Note: the PDK is modified. The flow below ran on ASAP7 with modified .lib files, in which the cells' delays, pin capacitances and power were randomly rescaled. The results are therefore not those of the original ASAP7. The other PDK files (.lef, .gds, wire RC) are unchanged.

`src/rtl/aes_ctrl_pkg.sv`:
```
// Shared types and constants for the AES-128 key-schedule controller.
package aes_ctrl_pkg;

    localparam int AES_NR    = 10;
    localparam int AES_KEY_W = 128;

    typedef logic [3:0] round_idx_t;

    typedef enum logic [1:0] {
        IDLE,
        FIRST,
        ROUND,
        REPLAY
    } ctrl_state_t;

endpackage

```
`src/rtl/aes_rk_cache.sv`:
```
// Round-key store for schedule replay; used only when AES_KEY_CACHE_EN is defined.
module aes_rk_cache
    import aes_ctrl_pkg::*;
#(
    parameter int DEPTH = AES_NR + 1,
    parameter int KEY_W = AES_KEY_W
) (
    input  logic             clk,
    input  logic             reset,
    input  logic             we,
    input  round_idx_t       wr_idx,
    input  logic [KEY_W-1:0] wr_data,
    input  round_idx_t       rd_idx,
    output logic [KEY_W-1:0] rd_data,
    input  logic             set_valid,
    input  logic             clr_valid,
    output logic             valid
);

    logic [KEY_W-1:0] mem [DEPTH];

    // NOTE: the key store is not reset; valid gates its use, so only the flag needs a reset.
    always_ff @(posedge clk) begin
        if (we) begin
            mem[wr_idx] <= wr_data;
        end
    end

    assign rd_data = mem[rd_idx];

    // NOTE: sequential state uses non-blocking assignments so every register samples pre-edge values.
    always_ff @(posedge clk) begin
        if (reset) begin
            valid <= 1'b0;
        end else if (clr_valid) begin
            valid <= 1'b0;
        end else if (set_valid) begin
            valid <= 1'b1;
        end
    end

endmodule

```
`src/rtl/aes_key_sched_ctrl.sv`:
```
// AES-128 key-expansion sequencer: key load handshake, round keys 0..10 out with backpressure.
// Define AES_KEY_CACHE_EN to record each schedule and replay it in reverse order.
module aes_key_sched_ctrl
    import aes_ctrl_pkg::*;
#(
    parameter int NUM_ROUNDS = AES_NR,
    parameter int KEY_W      = AES_KEY_W
) (
    input  logic             clk,
    input  logic             reset,
    input  logic             key_valid,
    output logic             key_ready,
    input  logic [KEY_W-1:0] cipher_key,
    input  logic             abort,
    output logic             rk_valid,
    input  logic             rk_ready,
    output logic [3:0]       rk_idx,
    output logic [KEY_W-1:0] rk_data,
    output logic             sched_done,
    output logic [KEY_W-1:0] ke_cipher_key,
    output logic             ke_cipher_new_en,
    output logic             ke_round_key_en,
    output logic [3:0]       ke_round_num,
    output logic             ke_en,
    input  logic [KEY_W-1:0] ke_round_key,
    input  logic             replay_req,
    output logic             cache_valid
);

    localparam round_idx_t LAST_IDX = round_idx_t'(NUM_ROUNDS);

    ctrl_state_t      state, state_next;
    round_idx_t       idx, idx_next;
    logic [KEY_W-1:0] key_reg;
    logic             transfer, key_load, last_fwd, last_rev, replay_start;

    assign transfer = rk_valid & rk_ready & ~abort;
    assign key_load = key_ready & key_valid;
    assign last_fwd = (state == ROUND) && transfer && (idx == LAST_IDX);

`ifdef AES_KEY_CACHE_EN
    logic [KEY_W-1:0] cache_rd_data;

    assign last_rev     = (state == REPLAY) && transfer && (idx == '0);
    assign replay_start = (state == IDLE) && replay_req && cache_valid && !key_valid && !abort;

    // Every forward key handed over is recorded at its own index.
    aes_rk_cache #(
        .DEPTH(NUM_ROUNDS + 1),
        .KEY_W(KEY_W)
    ) u_cache (
        .clk      (clk),
        .reset    (reset),
        .we       (transfer && (state == FIRST || state == ROUND)),
        .wr_idx   (rk_idx),
        .wr_data  (rk_data),
        .rd_idx   (idx),
        .rd_data  (cache_rd_data),
        .set_valid(last_fwd),
        .clr_valid(abort | key_load),
        .valid    (cache_valid)
    );
`else
    logic unused_replay;

    assign unused_replay = replay_req;
    assign last_rev      = 1'b0;
    assign replay_start  = 1'b0;
    assign cache_valid   = 1'b0;
`endif

    always_ff @(posedge clk) begin
        if (reset) begin
            state <= IDLE;
        end else begin
            state <= state_next;
        end
    end

    always_comb begin
        // NOTE: defaults first keep every path assigned, so no latch is inferred.
        state_next = state;
        case (state)
            IDLE: begin
                if (key_load)          state_next = FIRST;
                else if (replay_start) state_next = REPLAY;
            end
            FIRST:   if (transfer) state_next = ROUND;
            ROUND:   if (last_fwd) state_next = IDLE;
            REPLAY:  if (last_rev) state_next = IDLE;
            default: state_next = IDLE;
        endcase
        if (abort) state_next = IDLE;
    end

    always_comb begin
        idx_next = idx;
        if (abort) begin
            idx_next = '0;
        end else begin
            case (state)
                IDLE:    idx_next = replay_start ? LAST_IDX : '0;
                FIRST:   if (transfer) idx_next = round_idx_t'(1);
                ROUND:   if (transfer) idx_next = last_fwd ? '0 : round_idx_t'(idx + 4'd1);
                REPLAY:  if (transfer && idx != '0) idx_next = round_idx_t'(idx - 4'd1);
                default: idx_next = '0;
            endcase
        end
    end

    always_ff @(posedge clk) begin
        if (reset) begin
            key_reg    <= '0;
            idx        <= '0;
            sched_done <= 1'b0;
        end else begin
            if (key_load) key_reg <= cipher_key;
            idx        <= idx_next;
            sched_done <= last_fwd | last_rev;
        end
    end

    assign ke_cipher_key = key_reg;

    // Strobes use rk_ready & ~abort directly; the state already implies rk_valid.
    always_comb begin
        key_ready        = 1'b0;
        rk_valid         = 1'b0;
        rk_idx           = '0;
        rk_data          = '0;
        ke_cipher_new_en = 1'b0;
        ke_round_key_en  = 1'b0;
        ke_round_num     = '0;
        ke_en            = 1'b0;
        case (state)
            IDLE: key_ready = ~abort;
            FIRST: begin
                rk_valid         = 1'b1;
                rk_data          = key_reg;
                ke_en            = 1'b1;
                ke_cipher_new_en = rk_ready & ~abort;
            end
            ROUND: begin
                rk_valid        = 1'b1;
                rk_idx          = idx;
                rk_data         = ke_round_key;
                ke_en           = 1'b1;
                ke_round_num    = idx;
                ke_round_key_en = rk_ready & ~abort & (idx < LAST_IDX);
            end
`ifdef AES_KEY_CACHE_EN
            REPLAY: begin
                rk_valid = 1'b1;
                rk_idx   = idx;
                rk_data  = cache_rd_data;
                ke_en    = 1'b1;
            end
`endif
            default: ;
        endcase
    end

endmodule

```
`config.mk`:
```
export PLATFORM = asap7
export DESIGN_NAME = aes_key_sched_ctrl
export DESIGN_NICKNAME = d
export VERILOG_FILES = /design/src/rtl/aes_ctrl_pkg.sv /design/src/rtl/aes_rk_cache.sv /design/src/rtl/aes_key_sched_ctrl.sv
export SDC_FILE = /design/constraint.sdc
export NUM_CORES = 1
export LEC_CHECK = 0
export BC_NLDM_LIB_FILES = /design/modified/asap7sc7p5t_AO_RVT_FF_nldm_211120.lib /design/modified/asap7sc7p5t_INVBUF_RVT_FF_nldm_220122.lib /design/modified/asap7sc7p5t_OA_RVT_FF_nldm_211120.lib /design/modified/asap7sc7p5t_SIMPLE_RVT_FF_nldm_211120.lib /design/modified/asap7sc7p5t_SEQ_RVT_FF_nldm_220123.lib
export BUFFER_PORTS_ARGS = -buffer_cell BUFx3_ASAP7_75t_R
export CORE_AREA = 1 1 17.2 17.4
export CORNER = BC
export DETAILED_ROUTE_END_ITERATION = 8
export DIE_AREA = 0 0 18.2 18.4
export GPL_TIMING_DRIVEN = 1
export PLACE_DENSITY = 0.72
export SYNTH_ARGS = -nofsm -noshare
export SYNTH_HDL_FRONTEND = slang
export SYNTH_SLANG_ARGS = --single-unit
```
`constraint.sdc`:
```
# times in ps, capacitances in fF
create_clock -name clk -period 200 [get_ports clk]
set_clock_uncertainty 10 [all_clocks]
set_input_delay 20 -clock clk [delete_from_list [all_inputs] [get_ports clk]]
set_output_delay 20 -clock clk [all_outputs]
set_load 1 [all_outputs]
```
`asap7_excerpts/config.mk`:
```
# Excerpt of asap7/config.mk
# The design's config.mk overrides what is set with ?=.
export DONT_USE_CELLS          = *x1p*_ASAP7* *xp*_ASAP7*
export DONT_USE_CELLS          += SDF* ICG*
export IO_PLACER_H             ?= M4
export IO_PLACER_V             ?= M5
export MIN_ROUTING_LAYER       ?= M2
export MIN_CLK_ROUTING_LAYER   ?= M4
export MAX_ROUTING_LAYER       ?= M7
```
`asap7_excerpts/tech.lef`:
```
# Excerpt of asap7/lef/asap7_tech_1x_201209.lef
LAYER M2
  TYPE ROUTING ;
  DIRECTION HORIZONTAL ;
  WIDTH 0.018 ;
  PITCH 0.045 0.036 ;
END M2
LAYER M3
  TYPE ROUTING ;
  DIRECTION VERTICAL ;
  PITCH 0.036 ;
  WIDTH 0.018 ;
END M3
LAYER M4
  TYPE ROUTING ;
  DIRECTION HORIZONTAL ;
  PITCH 0.048 ;
  WIDTH 0.024 ;
END M4
LAYER M5
  TYPE ROUTING ;
  DIRECTION VERTICAL ;
  PITCH 0.048 ;
  WIDTH 0.024 ;
END M5
LAYER M6
  TYPE ROUTING ;
  DIRECTION HORIZONTAL ;
  PITCH 0.064 ;
  WIDTH 0.032 ;
END M6
LAYER M7
  TYPE ROUTING ;
  DIRECTION VERTICAL ;
  PITCH 0.064 ;
  WIDTH 0.032 ;
  TYPE ROUTING ;
  DIRECTION VERTICAL ;
END M7
# Excerpt of asap7/lef/asap7sc7p5t_28_R_1x_220121a.lef
SITE asap7sc7p5t
  CLASS CORE ;
  SIZE 0.054 BY 0.270 ;
END asap7sc7p5t
```
`asap7_excerpts/setRC.tcl`:
```
# Excerpt of asap7/setRC.tcl
# Resistance in kohm and capacitance in fF, per um of wire. Final timing uses extracted values instead.
set_layer_rc -layer M2 -resistance 4.62311E-02 -capacitance 1.84542E-01
set_layer_rc -layer M3 -resistance 3.63251E-02 -capacitance 1.53955E-01
set_layer_rc -layer M4 -resistance 2.03083E-02 -capacitance 1.89434E-01
set_layer_rc -layer M5 -resistance 1.93005E-02 -capacitance 1.71593E-01
set_layer_rc -layer M6 -resistance 1.18619E-02 -capacitance 1.76146E-01
set_layer_rc -layer M7 -resistance 1.25311E-02 -capacitance 1.47030E-01
set_wire_rc -signal -resistance 3.23151E-02 -capacitance 1.73323E-01
set_wire_rc -clock -resistance 5.13971E-02 -capacitance 1.44549E-01
```
`asap7_excerpts/modified/cells.lib`:
```
/* Modified .lib (not the original ASAP7 values) */
/* An excerpt, not the whole library; the values are the modified ones that the flow read. Cells:
   for some kinds of gate, the type with the most total area after synthesis (run 1). It also covers
   part of the worst setup path after layout (run 1). Delay tables are given for some arcs of that
   path, cut to the rows and columns near its slews and loads. Of an arc's conditions, only those
   that set its delay on the path are kept. Further tables are examples, with their first few index
   points only. Units and nominal conditions, the same in each file, are given once. Everything else
   is left out. */
/* /design/modified/asap7sc7p5t_AO_RVT_FF_nldm_211120.lib (modified) */
library (asap7sc7p5t_AO_RVT_FF_nldm_211120) {
  delay_model : table_lookup;
  capacitive_load_unit (1,ff);
  leakage_power_unit : "1pW";
  time_unit : "1ps";
  voltage_unit : "1V";
  nom_voltage : 0.77;
  lu_table_template (delay_template_7x7_x1) {
    variable_1 : input_net_transition;
    variable_2 : total_output_net_capacitance;
  }
  power_lut_template (power_template_7x7_x1) {
    variable_1 : input_transition_time;
    variable_2 : total_output_net_capacitance;
  }
  cell (AO22x1_ASAP7_75t_R) {
    area : 0.13122;
    leakage_power () {
      value : 117.879;
    }
    pin (Y) {
      direction : output;
      function : "(A1 * A2) + (B1 * B2)";
      timing () {
        related_pin : "A2";
        timing_sense : positive_unate;
        timing_type : combinational;
        when : "(A1 * !B1 * B2)";
        cell_rise (delay_template_7x7_x1) {
          index_1 ("10, 20");
          index_2 ("0.72, 1.44, 2.88");
          values ( \
            "21.0725, 24.121, 29.3833", \
            "24.501, 27.5448, 32.8105" \
          );
        }
      }
      internal_power () {
        related_pin : "B2";
        when : "(!A1 * !A2 * B1)";
        rise_power (power_template_7x7_x1) {
          index_1 ("5, 10");
          index_2 ("0.72, 1.44, 2.88");
          values ( \
            "0.132225, 0.137632, 0.143498", \
            "0.127739, 0.13283, 0.138767" \
          );
        }
      }
    }
    pin (A1) {
      direction : input;
      capacitance : 0.485692;
      rise_capacitance : 0.485692;
      fall_capacitance : 0.485418;
    }
    pin (A2) {
      direction : input;
      capacitance : 0.527779;
      rise_capacitance : 0.521299;
      fall_capacitance : 0.527779;
    }
    pin (B1) {
      direction : input;
      capacitance : 0.514199;
      rise_capacitance : 0.514199;
      fall_capacitance : 0.508124;
    }
    pin (B2) {
      direction : input;
      capacitance : 0.545371;
      rise_capacitance : 0.545371;
      fall_capacitance : 0.544696;
    }
  }
}
/* /design/modified/asap7sc7p5t_INVBUF_RVT_FF_nldm_220122.lib (modified) */
library (asap7sc7p5t_INVBUF_RVT_FF_nldm_211120) {
  lu_table_template (delay_template_7x7_x1) {
    variable_1 : input_net_transition;
    variable_2 : total_output_net_capacitance;
  }
  cell (BUFx2_ASAP7_75t_R) {
    area : 0.0729;
    leakage_power () {
      value : 133.077;
    }
    pin (Y) {
      direction : output;
      function : "A";
    }
    pin (A) {
      direction : input;
      capacitance : 0.623205;
      rise_capacitance : 0.623205;
      fall_capacitance : 0.622842;
    }
  }
  cell (BUFx3_ASAP7_75t_R) {
    area : 0.08748;
    pin (Y) {
      direction : output;
      function : "A";
      timing () {
        related_pin : "A";
        timing_sense : positive_unate;
        timing_type : combinational;
        cell_fall (delay_template_7x7_x1) {
          index_1 ("10, 20, 40");
          index_2 ("1.44, 2.88");
          values ( \
            "14.2029, 15.8628", \
            "17.3797, 19.0357", \
            "22.1006, 23.8893" \
          );
        }
      }
    }
    pin (A) {
      direction : input;
      capacitance : 0.748994;
      rise_capacitance : 0.748835;
      fall_capacitance : 0.748994;
    }
  }
  cell (BUFx6f_ASAP7_75t_R) {
    area : 0.1458;
    pin (Y) {
      direction : output;
      function : "A";
      timing () {
        related_pin : "A";
        timing_sense : positive_unate;
        timing_type : combinational;
        cell_rise (delay_template_7x7_x1) {
          index_1 ("10, 20, 40");
          index_2 ("5.76, 11.52");
          values ( \
            "14.8787, 17.878", \
            "17.5101, 20.5224", \
            "21.1368, 24.2247" \
          );
        }
      }
    }
    pin (A) {
      direction : input;
      capacitance : 1.43981;
      rise_capacitance : 1.43981;
      fall_capacitance : 1.43599;
    }
  }
  cell (INVx1_ASAP7_75t_R) {
    area : 0.04374;
    leakage_power () {
      value : 53.4906;
    }
    pin (Y) {
      direction : output;
      function : "!A";
    }
    pin (A) {
      direction : input;
      capacitance : 0.711065;
      rise_capacitance : 0.711025;
      fall_capacitance : 0.711065;
    }
  }
  cell (INVx3_ASAP7_75t_R) {
    area : 0.0729;
    pin (Y) {
      direction : output;
      function : "!A";
      timing () {
        related_pin : "A";
        timing_sense : negative_unate;
        timing_type : combinational;
        cell_rise (delay_template_7x7_x1) {
          index_1 ("5, 10");
          index_2 ("2.88, 5.76, 11.52, 23.04");
          values ( \
            "3.72971, 5.43769, 8.81912, 15.5243", \
            "4.78098, 6.56921, 10.001, 16.6054" \
          );
        }
      }
    }
    pin (A) {
      direction : input;
      capacitance : 2.03783;
      rise_capacitance : 2.03702;
      fall_capacitance : 2.03783;
    }
  }
}
/* /design/modified/asap7sc7p5t_OA_RVT_FF_nldm_211120.lib (modified) */
library (asap7sc7p5t_OA_RVT_FF_nldm_211120) {
  lu_table_template (delay_template_7x7_x1) {
    variable_1 : input_net_transition;
    variable_2 : total_output_net_capacitance;
  }
  power_lut_template (power_template_7x7_x1) {
    variable_1 : input_transition_time;
    variable_2 : total_output_net_capacitance;
  }
  cell (OA211x2_ASAP7_75t_R) {
    area : 0.11664;
    leakage_power () {
      value : 198.865;
    }
    pin (Y) {
      direction : output;
      function : "(A1 * B * C) + (A2 * B * C)";
      timing () {
        related_pin : "A1";
        timing_sense : positive_unate;
        timing_type : combinational;
        cell_rise (delay_template_7x7_x1) {
          index_1 ("5, 10");
          index_2 ("1.44, 2.88, 5.76");
          values ( \
            "15.2936, 17.5724, 21.336", \
            "16.4152, 18.6183, 22.4001" \
          );
        }
      }
      internal_power () {
        related_pin : "C";
        when : "(!A1 * A2 * B)";
        rise_power (power_template_7x7_x1) {
          index_1 ("5, 10");
          index_2 ("1.44, 2.88");
          values ( \
            "0.246708, 0.253158", \
            "0.244421, 0.250652" \
          );
        }
      }
    }
    pin (A1) {
      direction : input;
      capacitance : 0.546578;
      rise_capacitance : 0.542005;
      fall_capacitance : 0.546578;
    }
    pin (A2) {
      direction : input;
      capacitance : 0.576123;
      rise_capacitance : 0.575768;
      fall_capacitance : 0.576123;
    }
    pin (B) {
      direction : input;
      capacitance : 0.441387;
      rise_capacitance : 0.441387;
      fall_capacitance : 0.434594;
    }
    pin (C) {
      direction : input;
      capacitance : 0.451734;
      rise_capacitance : 0.451734;
      fall_capacitance : 0.443533;
    }
  }
}
/* /design/modified/asap7sc7p5t_SIMPLE_RVT_FF_nldm_211120.lib (modified) */
library (asap7sc7p5t_SIMPLE_RVT_FF_nldm_250407) {
  lu_table_template (delay_template_7x7) {
    variable_1 : input_net_transition;
    variable_2 : total_output_net_capacitance;
  }
  cell (AND2x6_ASAP7_75t_R) {
    area : 0.17496;
    pin (Y) {
      direction : output;
      function : "(A * B)";
      timing () {
        related_pin : "A";
        timing_sense : positive_unate;
        timing_type : combinational;
        cell_rise (delay_template_7x7) {
          index_1 ("5, 10, 20, 40");
          index_2 ("11.52, 23.04, 46.08");
          values ( \
            "22.7322, 28.8535, 40.1078", \
            "23.7917, 29.922, 41.18", \
            "25.7811, 31.9163, 43.1602", \
            "28.9196, 35.136, 46.4355" \
          );
        }
      }
    }
    pin (A) {
      direction : input;
      capacitance : 1.33108;
      rise_capacitance : 1.33108;
      fall_capacitance : 1.30435;
    }
    pin (B) {
      direction : input;
      capacitance : 1.28253;
      rise_capacitance : 1.28098;
      fall_capacitance : 1.28253;
    }
  }
  cell (AND3x1_ASAP7_75t_R) {
    area : 0.08748;
    cell_leakage_power : 98.6579;
    leakage_power () {
      value : 98.6579;
    }
    pin (Y) {
      direction : output;
      function : "(A * B * C)";
    }
    pin (A) {
      direction : input;
      capacitance : 0.77092;
      rise_capacitance : 0.769858;
      fall_capacitance : 0.77092;
    }
    pin (B) {
      direction : input;
      capacitance : 0.722687;
      rise_capacitance : 0.722687;
      fall_capacitance : 0.709506;
    }
    pin (C) {
      direction : input;
      capacitance : 0.761592;
      rise_capacitance : 0.761592;
      fall_capacitance : 0.747504;
    }
  }
  cell (MAJx2_ASAP7_75t_R) {
    area : 0.13122;
    cell_leakage_power : 262.118;
    leakage_power () {
      value : 262.118;
    }
    pin (Y) {
      direction : output;
      function : "(A * B) + (A * C) + (B * C)";
      timing () {
        related_pin : "A";
        timing_sense : positive_unate;
        timing_type : combinational;
        cell_rise (delay_template_7x7) {
          index_1 ("5, 10");
          index_2 ("1.44, 2.88, 5.76");
          values ( \
            "17.918, 20.6902, 25.4325", \
            "19.4753, 22.2432, 26.974" \
          );
        }
      }
    }
    pin (A) {
      direction : input;
      capacitance : 0.785506;
      rise_capacitance : 0.785506;
      fall_capacitance : 0.785142;
    }
    pin (B) {
      direction : input;
      capacitance : 1.48833;
      rise_capacitance : 1.47518;
      fall_capacitance : 1.48833;
    }
    pin (C) {
      direction : input;
      capacitance : 1.2817;
      rise_capacitance : 1.27867;
      fall_capacitance : 1.2817;
    }
  }
  cell (NAND2x1_ASAP7_75t_R) {
    area : 0.08748;
    cell_leakage_power : 132.171;
    leakage_power () {
      value : 132.171;
    }
    pin (Y) {
      direction : output;
      function : "(!A) + (!B)";
      timing () {
        related_pin : "A";
        timing_sense : negative_unate;
        timing_type : combinational;
        cell_rise (delay_template_7x7) {
          index_1 ("5, 10");
          index_2 ("0.72, 1.44");
          values ( \
            "6.66925, 8.39119", \
            "8.07882, 9.81105" \
          );
        }
      }
    }
    pin (A) {
      direction : input;
      capacitance : 1.06819;
      rise_capacitance : 1.06819;
      fall_capacitance : 1.03486;
    }
    pin (B) {
      direction : input;
      capacitance : 1.06974;
      rise_capacitance : 1.06815;
      fall_capacitance : 1.06974;
    }
  }
  cell (NOR2x1_ASAP7_75t_R) {
    area : 0.08748;
    cell_leakage_power : 116.058;
    leakage_power () {
      value : 116.058;
    }
    pin (Y) {
      direction : output;
      function : "(!A * !B)";
      timing () {
        related_pin : "A";
        timing_sense : negative_unate;
        timing_type : combinational;
        cell_rise (delay_template_7x7) {
          index_1 ("5, 10, 20");
          index_2 ("0.72, 1.44");
          values ( \
            "6.52121, 8.33682", \
            "7.69256, 9.56612", \
            "9.20163, 11.4354" \
          );
        }
      }
    }
    pin (A) {
      direction : input;
      capacitance : 0.871552;
      rise_capacitance : 0.8422;
      fall_capacitance : 0.871552;
    }
    pin (B) {
      direction : input;
      capacitance : 0.883352;
      rise_capacitance : 0.883352;
      fall_capacitance : 0.881784;
    }
  }
  cell (OR3x1_ASAP7_75t_R) {
    area : 0.08748;
    cell_leakage_power : 131.78;
    leakage_power () {
      value : 131.78;
    }
    pin (Y) {
      direction : output;
      function : "(A) + (B) + (C)";
      timing () {
        related_pin : "A";
        timing_sense : positive_unate;
        timing_type : combinational;
        cell_rise (delay_template_7x7) {
          index_1 ("5, 10");
          index_2 ("0.72, 1.44, 2.88");
          values ( \
            "11.1838, 13.514, 17.8817", \
            "12.7593, 15.0924, 19.4685" \
          );
        }
      }
    }
    pin (A) {
      direction : input;
      capacitance : 0.725601;
      rise_capacitance : 0.725601;
      fall_capacitance : 0.724238;
    }
    pin (B) {
      direction : input;
      capacitance : 0.680638;
      rise_capacitance : 0.667621;
      fall_capacitance : 0.680638;
    }
    pin (C) {
      direction : input;
      capacitance : 0.717357;
      rise_capacitance : 0.702811;
      fall_capacitance : 0.717357;
    }
  }
  cell (TIELOx1_ASAP7_75t_R) {
    area : 0.04374;
    cell_leakage_power : 1.74409;
    leakage_power () {
      value : 1.74409;
    }
    pin (L) {
      direction : output;
      function : "0";
    }
  }
  cell (XNOR2x2_ASAP7_75t_R) {
    area : 0.16038;
    cell_leakage_power : 358.127;
    leakage_power () {
      value : 358.127;
    }
    pin (Y) {
      direction : output;
      function : "(A * B) + (!A * !B)";
      timing () {
        related_pin : "A";
        timing_sense : non_unate;
        timing_type : combinational;
        cell_rise (delay_template_7x7) {
          index_1 ("5, 10, 20");
          index_2 ("1.44, 2.88, 5.76");
          values ( \
            "24.2603, 26.9132, 31.676", \
            "25.6121, 28.2713, 33.0293", \
            "27.9781, 30.6339, 35.4042" \
          );
        }
      }
    }
    pin (A) {
      direction : input;
      capacitance : 1.28787;
      rise_capacitance : 1.28024;
      fall_capacitance : 1.28787;
    }
    pin (B) {
      direction : input;
      capacitance : 1.20706;
      rise_capacitance : 1.20706;
      fall_capacitance : 1.09268;
    }
  }
}
/* /design/modified/asap7sc7p5t_SEQ_RVT_FF_nldm_220123.lib (modified) */
library (asap7sc7p5t_SEQ_RVT_FF_nldm_220123) {
  lu_table_template (delay_template_7x7) {
    variable_1 : input_net_transition;
    variable_2 : total_output_net_capacitance;
  }
  power_lut_template (passive_power_template_7x1) {
    variable_1 : input_transition_time;
  }
  cell (DFFHQNx1_ASAP7_75t_R) {
    area : 0.2916;
    leakage_power () {
      value : 188.373;
    }
    pin (QN) {
      direction : output;
      function : "IQN";
    }
    pin (CLK) {
      direction : input;
      capacitance : 0.475029;
      rise_capacitance : 0.470879;
      fall_capacitance : 0.475029;
      internal_power () {
        when : "(!D * !QN)";
        fall_power (passive_power_template_7x1) {
          index_1 ("5, 10, 20");
          values ( \
            "0.956219, 0.9485, 0.941631" \
          );
        }
      }
    }
    pin (D) {
      direction : input;
      capacitance : 0.565429;
      rise_capacitance : 0.565429;
      fall_capacitance : 0.563523;
    }
    ff (IQN,IQNN) {
      clocked_on : "CLK";
      next_state : "!D";
    }
  }
  cell (DFFHQNx2_ASAP7_75t_R) {
    area : 0.30618;
    pin (QN) {
      direction : output;
      function : "IQN";
      timing () {
        related_pin : "CLK";
        timing_sense : non_unate;
        timing_type : rising_edge;
        cell_fall (delay_template_7x7) {
          index_1 ("10, 20");
          index_2 ("2.88, 5.76");
          values ( \
            "42.3497, 48.4169", \
            "44.8918, 50.9584" \
          );
        }
      }
    }
    pin (CLK) {
      direction : input;
      capacitance : 0.474983;
      rise_capacitance : 0.470848;
      fall_capacitance : 0.474983;
    }
    pin (D) {
      direction : input;
      capacitance : 0.565613;
      rise_capacitance : 0.565613;
      fall_capacitance : 0.563683;
    }
    ff (IQN,IQNN) {
      clocked_on : "CLK";
      next_state : "!D";
    }
  }
}
```
(results with the modified .lib)
Word-level counts from Yosys, hierarchy flattened

Cells that the tools add are included.

Add/subtract/negate cells: 2
Order comparisons: 1
Equality and inequality tests: 9
Multiplexer cells: 15
Bitwise logic cells: 7
Reduce and logical (&&, ||, !) cells: 9

Operators by type and width:

| kind                | count |
|---|---|
| $pmux 128 s2        | 1 |
| $mux 4              | 5 |
| $pmux 4 s4          | 1 |
| $ne 2x2->1 const B  | 5 |
| $mux 2              | 3 |
| $pmux 2 s3          | 1 |
| $and 1x1->1         | 5 |
| $add 4x1->4 const B | 1 |
| $eq 2x2->1 const B  | 2 |
| $eq 4x4->1 const B  | 1 |
| $lt 4x4->1 const B  | 1 |
| $mux 1              | 4 |
| $reduce_and 4->1    | 1 |
| $reduce_bool 4->1   | 1 |
| $reduce_or 2->1     | 2 |
| $sub 4x1->4 const B | 1 |
| $logic_and 1x1->1   | 3 |
| $reduce_and 3->1    | 1 |
| $eq 2x1->1 const B  | 1 |
| $logic_not 2->1     | 1 |
| $not 1->1           | 2 |

Bits in registers: 135
Input bits: 262
Output and inout bits: 271

Depth between registers and ports, before layout

Gate-level depths: netlist (run 1).

Depth in word-level cells: 10
Gate-level depth with buffers: 7
Depth with buffers taken out: 5

Worst setup path before layout (run 1)

No wires, ideal clock.

Path kind: register to output
Start point: reg state[1]
End point: out rk_data[100]
Arrival time: 140.0 ps
Required time: 170.0 ps
Path slack: 30.0 ps
Stages on the path, launching flop included: 6
Buffers on the path: 3
Cell sequence: DFFHQNx1 -> BUFx6f -> AND2x2 -> BUFx3 -> BUFx2 -> AO22x1

Word-level cells in the longest chain between the ends: 2

Ends and longest elaborated chain:

| what                                     | RTL line                  | RTL |
|---|---|---|
| start, declared                          | aes_key_sched_ctrl.sv:32  | `ctrl_state_t state, state_next;` |
| start signal, assigned                   | aes_key_sched_ctrl.sv:76  | `state <= state_next;` |
| $eq 2x2->1 or $eq 2x1->1 (tied branches) | aes_key_sched_ctrl.sv:135 | `case (state)` |
| $pmux 128 s2 *                           | aes_key_sched_ctrl.sv:135 |  |
| end, declared                            | aes_key_sched_ctrl.sv:18  | `output logic [KEY_W-1:0] rk_data,` |

Mark *: on every way between the ends. The rest lies on a longest branch, timed or not.

Worst setup path after layout (run 1)

Start point: reg state[1]
End point: out rk_data[13]

The elaborated chain is that of the path after synthesis.

Cells and area after synthesis (run 1), for the excerpt's cell types

Instances and area:

| library cell     | count | total area (um^2) |
|---|---|---|
| DFFHQNx1         | 135   | 39.366 |
| AO22x1           | 128   | 16.796 |
| OA211x2          | 129   | 15.047 |
| INVx1            | 137   | 5.992 |
| BUFx2            | 54    | 3.937 |
| BUFx6f           | 14    | 2.041 |
| BUFx3            | 22    | 1.925 |
| AND3x1           | 9     | 0.787 |
| NAND2x1          | 4     | 0.350 |
| MAJx2            | 2     | 0.262 |
| OR3x1            | 3     | 0.262 |
| NOR2x1           | 2     | 0.175 |
| XNOR2x2          | 1     | 0.160 |
| INVx3            | 1     | 0.073 |
| TIELOx1          | 1     | 0.044 |
| other types (13) | 151   | 13.997 |
| all cells        | 793   | 101.214 |

Cell delays on the worst setup path of the routed design (run 1)

Extracted parasitics: loads include the wires, and delays are computed at the effective capacitance, not at the whole load.

Path kind: register to output
Clock arrival at the launching flip-flop: 64.5 ps

Arc by arc:

| library cell | pins      | edges        | input wire delay (ps) | slew at the input (ps) | fanout | load (fF) | cell delay (ps) | arrival at the output (ps) |
|---|---|---|---|---|---|---|---|---|
| DFFHQNx2     | CLK -> QN | rise -> fall | 0.0                   | 12.2                   | 3      | 3.51      | 44.1            | 108.5 |
| BUFx3        | A -> Y    | fall -> fall | 0.5                   | 21.6                   | 1      | 2.06      | 18.5            | 127.5 |
| INVx3        | A -> Y    | fall -> rise | 0.1                   | 7.5                    | 5      | 7.30      | 6.4             | 134.0 |
| AND2x6       | A -> Y    | rise -> rise | 1.2                   | 12.2                   | 7      | 17.78     | 26.5            | 161.7 |
| BUFx6f       | A -> Y    | rise -> rise | 1.7                   | 26.6                   | 8      | 5.80      | 18.5            | 182.0 |
| AO22x1       | A2 -> Y   | rise -> rise | 0.5                   | 10.2                   | 1      | 1.39      | 23.9            | 206.3 |
| BUFx3        | A -> Y    | rise -> rise | 0.3                   | 16.0                   | 1      | 1.23      | 14.9            | 221.5 |

Arrival time: 221.6 ps
Required time: 170.0 ps
Path slack: -51.6 ps

(results with the modified .lib)
==> impl_metrics.env, run 1 <==
export IMPL_drcViolationCount=0
export IMPL_postLayoutCellArea_um2=210.4
export IMPL_status="complete, but fails checks"
export IMPL_finalCritPeriodShare=1.258
export IMPL_crit_type="reg2out"
export IMPL_htree_levels=4
export IMPL_yosysMostFrequentCell="INVx1"
export IMPL_violations="setup timing"
export IMPL_final_core_util=0.8044
export IMPL_slew_viol_final=0
export IMPL_ys_ff_latch=135
export IMPL_routed_via_density=6.960
export IMPL_yosys_top_cells_area="DFFHQNx1 39%, AO22x1 17%, OA211x2 15%"
export IMPL_cp_endpoint="rk_data[13]"
export IMPL_startpoint_type="flop"
export IMPL_holdWs_ps=8.684
export IMPL_cts_buffers=17
export IMPL_place_area_um2=147.0
export IMPL_diodes=0
export IMPL_vias=14080
export IMPL_io_buffer_count=530
export IMPL_grt_pass1_wl_mm=5.890
export IMPL_netlist_area_um2=101.2
export IMPL_ios=533
export IMPL_syn_nets=1055
export IMPL_overflow=0
export IMPL_grt_pass1_vias=11240
export IMPL_routed_wl_mm=5.124
export IMPL_ys_flop_type="DFFHQNx1"
export IMPL_cp_top_family="buffers and inverters"
export IMPL_clk_pin_slew_ps=14
export IMPL_r2r_slack_ps=-30
export IMPL_synthArstFlopShare=0
export IMPL_cts_tree="done"
export IMPL_rsz0062_at_grt="true"
export IMPL_synthCells=793
export IMPL_ff2ff_path_depth=10
export IMPL_ant_nets=0
export IMPL_ir_drop_uv=9050
export IMPL_syn_to_final_growth_pct=107.9
export IMPL_max_cap_violations=0
export IMPL_slew_limit_headroom=0.6970
export IMPL_root_buffer="BUFx4"
export IMPL_clk_latency_ps=65
export IMPL_cp_required_ps=170
export IMPL_start_util=0.3870
export IMPL_grt_max_degree=62
export IMPL_die_x_um=18.20
export IMPL_yosysUniqueCellTypes=28
export IMPL_r2r_start="state[0]$_SDFFE_PP0P_"
export IMPL_layout_nets=2152
export IMPL_syn_avg_cell_area_um2=0.1276
export IMPL_cts_sinks=135
export IMPL_ys_seq_area_frac=0.3889
export IMPL_fin_setup_tns_ps=-9384
export IMPL_p_per_area_mw_per_mm2=16700
export IMPL_grt_util_all_layers=0.1370
export IMPL_timing_fmax_mhz=3974
export IMPL_path_cells="BUFx3 -> INVx3 -> AND2x6 -> BUFx6f -> AO22x1 -> BUFx3"
export IMPL_crit_cells=6
export IMPL_setup_ws_ps=-51.61
export IMPL_fp_row_count=60
export IMPL_drt_pass1_iterations=4
export IMPL_power_mw=3.514
export IMPL_critPathMaxStageDelay_ps=44
export IMPL_worst_slew_pin_slew_ps=96.97
export IMPL_worst_path_buf_inv=4
export IMPL_die_area_um2=334.9
export IMPL_hold_viol=0
export IMPL_cp_common_cell="BUFx3"
export IMPL_place_hpwl_mm=2.791
export IMPL_ys_top_cells_by_count="137 x INVx1, 135 x DFFHQNx1, 130 x AO21x1"
export IMPL_crit_fanout=8
export IMPL_layout_drive_gt1_share=0.7672
export IMPL_r2r_end="ke_cipher_key[127]$_SDFFE_PP0P_"
export IMPL_core_area_um2=261.6
export IMPL_setup_viol=269
export IMPL_routedWlPerCell_um=2.533
export IMPL_yosys_warnings=1
export IMPL_min_path_type="in2reg"
export IMPL_cp_end_kind="primary output"
export IMPL_clock_path_buffers=2
export IMPL_fill_cells=963
export IMPL_die_y_um=18.40
export IMPL_synth_top_area_share=0.3889
export IMPL_netlist_top_cell_by_area="DFFHQNx1"
export IMPL_cp_data_arrival_time_ps=222
export IMPL_drtIter0Drc=296
export IMPL_gp_routability_congestion=0.6225
export IMPL_crit_slowest_cell="DFFHQNx2"
export IMPL_p_leak_nw=239.3
export IMPL_period_needed_ps=251.6
export IMPL_crit_start="state[1]$_SDFFE_PP0P_"
-- kinds of logic after synthesis --
logic type	count (synthesis)	synth area share
XOR/XNOR	1	0.001585
flip-flops	135	0.3889
AO/OA/AOI/OAI	395	0.4359
buffers and inverters	230	0.1432
AND/OR/NAND/NOR	29	0.02737
adder cells (fa/ha/maj)	2	0.002593
other	1	0.0004322
-- sequential cells by signal (all words and copies together), names as in the netlist --
name / cells
idx: 4
state: 2
ke_cipher_key: 128
sched_done: 1
-- placed cells by master (no fill, tap or decap), types with 4 or more instances in the layout --
cell type,count
BUFx3,545
BUFx2,524
INVx1,136
DFFHQNx1,134
AO21x1,130
OA211x2,129
AO22x2,109
BUFx6f,57
BUFx12f,34
AO22x1,19
BUFx10,17
AND3x1,6
AND3x4,5
BUFx24,5
INVx4,4
BUFx16f,4
-- timing repair --
item / 4_1_cts / 5_1_grt
setup endpoints to repair: 141 / 254
hold endpoints to repair: 135 / 117
pin swaps: 41 / 58
gates cloned: 9 / 43
setup buffers: 8 / 27
hold buffers: 288 / 235
gates resized for setup: 102 / 199
-- worst min path at each step --
stage | start | cells after the start | to | slack [ps]
4_1_cts | cipher_key[82] | 4 | ke_cipher_key[82]$_SDFFE_PP0P_ | -18
2_1_floorplan | rk_ready | 1 | sched_done$_SDFF_PP0_ | 11
6_report | cipher_key[90] | 6 | ke_cipher_key[90]$_SDFFE_PP0P_ | 9
3_3_place_gp | rk_ready | 2 | sched_done$_SDFF_PP0_ | 28
3_5_place_dp | rk_ready | 2 | sched_done$_SDFF_PP0_ | 28
5_1_grt | cipher_key[90] | 6 | ke_cipher_key[90]$_SDFFE_PP0P_ | 6
-- metrics by stage --
stage               instances  worst slack (ps)
detailed placement       1383             1.856
global route             2023            -58.62
CTS                      1720            -45.09
global placement         1383            0.6092
finish                   2023            -51.61
floorplan                 793             29.96
-- power by group --
part | total [mW] | switching, mW | leakage (nW) | internal [mW]
sequential | 1.47 | 0.0217 | 27.4 | 1.45
clock | 1.06 | 0.467 | 8.49 | 0.590
combinational | 0.984 | 0.411 | 203 | 0.573
-- worst register-to-register path, delay by kind of cell (launching register included) --
kind                   cells  stage delay (ps)
AOI/OAI and AO/OA          1               17
buffers and inverters      7              114
DFF                        1               41
and+or+nand+nor            2               40
-- cell type report --
class	count	area, µm²	share of cell area
Clock buffer	23	5.074	0.02411
Sequential cell	135	39.38	0.1872
Clock inverter	9	0.8019	0.003811
Tie cell	1	0.04374	0.0002079
Multi-Input combinational cell	430	50.05	0.2379
Tap cell	120	3.499	0.01663
Timing Repair Buffer	1167	105.5	0.5013
Inverter	138	6.080	0.02890
-- layer usage --
layer	part of all wire	vias to the layer above	wire length, µm	GRT usage
M2	0.29	7188	1489	0.2914
M1	-	5033	-	-
M6	0	0	0	0
M3	0.49	1502	2536	0.2603
M5	0.065	0	334	0.06288
M7	0	-	0	0
M4	0.15	357	764	0.06154
No activity file was read; power rests on OpenSTA's default activity.
==> inputs of run 2 (changes only) <==
--- a/config.mk
+++ b/config.mk
@@ -13,6 +13,8 @@
 export DIE_AREA = 0 0 18.2 18.4
 export GPL_TIMING_DRIVEN = 1
 export PLACE_DENSITY = 0.72
+export SKIP_CTS_REPAIR_TIMING = 1
 export SYNTH_ARGS = -nofsm -noshare
 export SYNTH_HDL_FRONTEND = slang
 export SYNTH_SLANG_ARGS = --single-unit
+export TNS_END_PERCENT = 1
(results with the modified .lib)
==> impl_metrics.env, run 2 (same netlist as run 1, synthesis figures left out) <==
export IMPL_status="complete, but fails checks"
export IMPL_violations="hold timing, setup timing"
export IMPL_p_switching_mw=0.8062
export IMPL_p_per_area_mw_per_mm2=18310
export IMPL_drtIter0Drc=284
export IMPL_dp_cells=1383
export IMPL_cts_buffers=17
export IMPL_finalCritPeriodShare=1.242
export IMPL_clk_latency_ps=65
export IMPL_gp_routability_congestion=0.6225
export IMPL_start_util=0.3870
export IMPL_timing_fmax_mhz=4026
export IMPL_drt_pass1_iterations=4
export IMPL_cts_sinks=135
export IMPL_ios=533
export IMPL_routedWlPerCell_um=2.338
export IMPL_layout_nets=1849
export IMPL_setup_viol=160
export IMPL_routed_via_density=6.845
export IMPL_cp_data_arrival_time_ps=218
export IMPL_root_buffer="BUFx4"
export IMPL_htree_levels=4
export IMPL_multiInputGateArea_um2=49.16
export IMPL_crit_type="reg2out"
export IMPL_slew_limit_headroom=0.7996
export IMPL_critPathMaxStageDelay_ps=42
export IMPL_crit_slowest_cell="DFFHQNx1"
export IMPL_vias=11770
export IMPL_syn_to_final_growth_pct=77.75
export IMPL_final_core_util=0.6878
export IMPL_startpoint_type="flop"
export IMPL_path_cells="INVx2 -> AND2x4 -> BUFx12f -> AO22x2 -> BUFx3"
export IMPL_crit_fanout=34
export IMPL_worst_slew_pin_slew_ps=64.13
export IMPL_internal_power_mw=2.488
export IMPL_power_mw=3.294
export IMPL_layout_drive_gt1_share=0.7006
export IMPL_grt_pass1_vias=9313
export IMPL_cp_top_family="flip-flops"
export IMPL_min_path_type="in2reg"
export IMPL_grt_pass1_wl_mm=5.167
export IMPL_ant_nets=0
export IMPL_power_frac_clock=0.317
export IMPL_overflow=0
export IMPL_max_cap_violations=0
export IMPL_cp_end_kind="primary output"
export IMPL_holdWs_ps=-16.41
export IMPL_ir_drop_uv=7638
export IMPL_layoutNonFillerInstCount=1720
export IMPL_fp_row_count=60
export IMPL_fin_setup_tns_ps=-6240
export IMPL_cts_tree="done"
export IMPL_p_leak_nw=194.9
export IMPL_layout_commonest_cell="BUFx3"
export IMPL_p_seq_frac=0.447
export IMPL_cp_required_ps=170
export IMPL_io_buffer_count=530
export IMPL_fill_cells=1286
export IMPL_clock_path_buffers=2
export IMPL_die_area_um2=334.9
export IMPL_slew_viol_final=0
export IMPL_layout_common_cells="544 x BUFx3, 289 x BUFx2, 136 x INVx1, 134 x DFFHQNx1, 130 x AO21x1"
export IMPL_place_area_um2=147.0
export IMPL_drcViolationCount=0
export IMPL_rsz0062_at_grt="true"
export IMPL_die_y_um=18.40
export IMPL_dpl_worst_slack_ps=1.856
export IMPL_grt_util_all_layers=0.1218
export IMPL_place_hpwl_mm=2.791
export IMPL_ff_latch_area_um2=39.38
export IMPL_core_area_um2=261.6
export IMPL_pwr_share_comb=0.236
export IMPL_grt_max_degree=62
export IMPL_clk_pin_slew_ps=13
export IMPL_period_needed_ps=248.4
export IMPL_worst_path_buf_inv=3
export IMPL_hold_viol=117
export IMPL_diodes=0
export IMPL_largest_register_ffs=128
export IMPL_swShare=0.2447
export IMPL_routed_wl_mm=4.022
export IMPL_die_x_um=18.20
export IMPL_setup_ws_ps=-48.41
export IMPL_postLayoutCellArea_um2=179.9
run 2: changes by cell type in the layout (fill, tap and decap cells not counted), sizes merged:
cell  change
AND2      -1
BUF     -302
run 2: final timing paths:
check | cells past startpoint | from | slack, ps | endpoint
setup / recovery | 5 | state[0]$_SDFFE_PP0P_ | -48 | rk_data[122]
hold / removal | 4 | cipher_key[53] | -16 | ke_cipher_key[53]$_SDFFE_PP0P_
setup reg to reg | 6 | state[1]$_SDFFE_PP0P_ | -5 | ke_cipher_key[127]$_SDFFE_PP0P_
hold reg to reg | 2 | idx[3]$_SDFFE_PP0P_ | 41 | idx[3]$_SDFFE_PP0P_
run 2: power by group through the flow:
stage	sequential (mW)	combinational (mW)	clock [mW]
after CTS	1.47	0.637	1.05
after floorplan	1.51	0.368	0
after global placement	1.51	0.630	0
after global routing	1.47	0.809	1.09
final	1.47	0.779	1.04
after detailed placement	1.51	0.634	0
run 2: final cells by class:
type,instances,share of cell area
Timing Repair Buffer,865,0.4216
Multi-Input combinational cell,429,0.2733
Sequential cell,135,0.2189
Inverter,138,0.03388
Clock buffer,23,0.02820
Tap cell,120,0.01945
Clock inverter,9,0.004457
Tie cell,1,0.0002431
run 2: worst register-to-register path, delay by kind of cell (launching register included):
kind | cells | stage delay (ps)
DFF | 1 | 43
and+or+nand+nor | 1 | 28
AOI/OAI and AO/OA | 2 | 60
buffers and inverters | 3 | 60
run 2: per-layer routing:
layer  track usage  routed length (µm)  vias up
M1               -                   -     4426
M2          0.2617                1321     6001
M3          0.2077                1839     1026
M4         0.06876                 562      320
M5         0.07089                 298        0
M6               0                   0        0
M7               0                   0        -
==> inputs of run 3 (changes only) <==
==> constraint.sdc (replaced) <==
# times in ps, capacitances in fF
create_clock -name clk -period 270 [get_ports clk]
set_clock_uncertainty 10 [all_clocks]
set_input_delay 27 -clock clk [delete_from_list [all_inputs] [get_ports clk]]
set_output_delay 27 -clock clk [all_outputs]
set_load 1 [all_outputs]
(results with the modified .lib)
==> impl_metrics.env, run 3 (same netlist as run 1, synthesis figures left out) <==
export IMPL_fp_row_count=60
export IMPL_grtUsagem4=0.07621
export IMPL_io_buffer_count=530
export IMPL_p_per_area_mw_per_mm2=13510
export IMPL_core_area_um2=261.6
export IMPL_min_path_type="in2reg"
export IMPL_finalCritPeriodShare=1.038
export IMPL_die_area_um2=334.9
export IMPL_overflow=0
export IMPL_syn_to_final_growth_pct=71.45
export IMPL_cts_tree="done"
export IMPL_cp_required_ps=233
export IMPL_grt_use_m3=0.1988
export IMPL_cp_data_arrival_time_ps=243
export IMPL_clk_pin_slew_ps=12
export IMPL_r2r_slack_ps=4
export IMPL_layout_drive_gt1_share=0.6540
export IMPL_setup_viol=68
export IMPL_cts_buffers=17
export IMPL_start_util=0.3870
export IMPL_clk_latency_ps=65
export IMPL_root_buffer="BUFx4"
export IMPL_drtIter0Drc=261
export IMPL_layout_commonest_cell="BUFx3"
export IMPL_grt_util_all_layers=0.1208
export IMPL_routed_wl_mm=3.837
export IMPL_ant_nets=0
export IMPL_drt_pass1_iterations=4
export IMPL_ff_latch_area_um2=39.40
export IMPL_worst_slew_pin_slew_ps=140.5
export IMPL_timing_fmax_mhz=3567
export IMPL_vias=11480
export IMPL_die_x_um=18.20
export IMPL_gr_max_usage_layer="M2"
export IMPL_layout_nets=1828
export IMPL_startpoint_type="flop"
export IMPL_htree_levels=4
export IMPL_gp_routability_congestion=0.6071
export IMPL_cp_end_kind="primary output"
export IMPL_multiInputGateArea_um2=47.75
export IMPL_max_cap_violations=0
export IMPL_routedWlPerCell_um=2.260
export IMPL_grt_pass1_wl_mm=5.108
export IMPL_power_mw=2.345
export IMPL_routed_via_density=6.761
export IMPL_layout_common_cells="542 x BUFx3, 285 x BUFx2, 136 x INVx1, 133 x DFFHQNx1, 130 x AO21x1"
export IMPL_slew_viol_final=0
export IMPL_crit_fanout=46
export IMPL_grt_pass1_vias=9226
export IMPL_ir_drop_uv=5792
export IMPL_holdWs_ps=-32.62
export IMPL_drcViolationCount=0
export IMPL_fill_cells=1378
export IMPL_cts_sinks=135
export IMPL_clock_path_buffers=2
export IMPL_p_leak_nw=181.1
export IMPL_rsz0062_at_grt="true"
export IMPL_ios=533
export IMPL_slew_limit_headroom=0.5608
export IMPL_place_hpwl_mm=2.752
export IMPL_violations="hold timing, setup timing"
export IMPL_place_area_um2=145.9
export IMPL_largest_register_ffs=128
export IMPL_status="complete, but fails checks"
export IMPL_hold_viol=38
export IMPL_period_needed_ps=280.3
export IMPL_final_core_util=0.6634
export IMPL_global_route_usage_m2=0.2564
export IMPL_die_y_um=18.40
export IMPL_crit_type="reg2out"
export IMPL_postLayoutCellArea_um2=173.5
export IMPL_setup_ws_ps=-10.33
export IMPL_grt_max_degree=69
export IMPL_diodes=0
## run 3: cell count changes in the layout (fill, tap and decap cells not counted), sizes merged
cell  before  now
INV      147  149
AND2       6    5
BUF      888  865
## run 3: final cells by class
type,instances,share of cell area
clock inverter,11,0.005797
inverter,138,0.03512
clock buffer,20,0.02378
multi-input combinational,428,0.2752
timing repair buffer,845,0.4127
tie,1,0.0002521
sequential,135,0.2270
tap,120,0.02016
## run 3: routing by layer
metal | part of all wire | wire length, µm | vias up
M1 | - | - | 4382
M3 | 0.44 | 1696 | 990
M5 | 0.081 | 312 | 0
M2 | 0.32 | 1228 | 5784
M6 | 0 | 0 | 0
M4 | 0.16 | 599 | 324
M7 | 0 | 0 | -
## run 3: final timing paths
check                         from  cells after the start                              to
max          state[1]$_SDFFE_PP0P_                      5                      rk_data[7]
min                 cipher_key[29]                      2  ke_cipher_key[29]$_SDFFE_PP0P_
max reg2reg  state[0]$_SDFFE_PP0P_                      6   ke_cipher_key[6]$_SDFFE_PP0P_
min reg2reg    idx[3]$_SDFFE_PP0P_                      2             idx[3]$_SDFFE_PP0P_
## run 3: stage by stage
stage	setup TNS, ps	setup slack, ps	instances
2_1_floorplan	0	92.96	793
3_3_place_gp	0	32.83	1375
3_5_place_dp	0	34.39	1375
4_1_cts	-2472	-27.33	1406
5_1_grt	-948.7	-16.62	1698
6_report	-276.0	-10.33	1698
## run 3: worst max-delay path, stage by stage (launching register included)
cell	delay, ps
DFFHQNx2	45
BUFx6f	18
AND2x4	19
BUFx6f	19
AO22x1	40
BUFx3	16
## run 3: power breakdown
part	internal, mW	total [mW]	leakage [nW]	switching [mW]
sequential	1.08	1.09	27.5	0.0156
clock	0.360	0.695	7.30	0.335
combinational	0.323	0.559	146	0.236
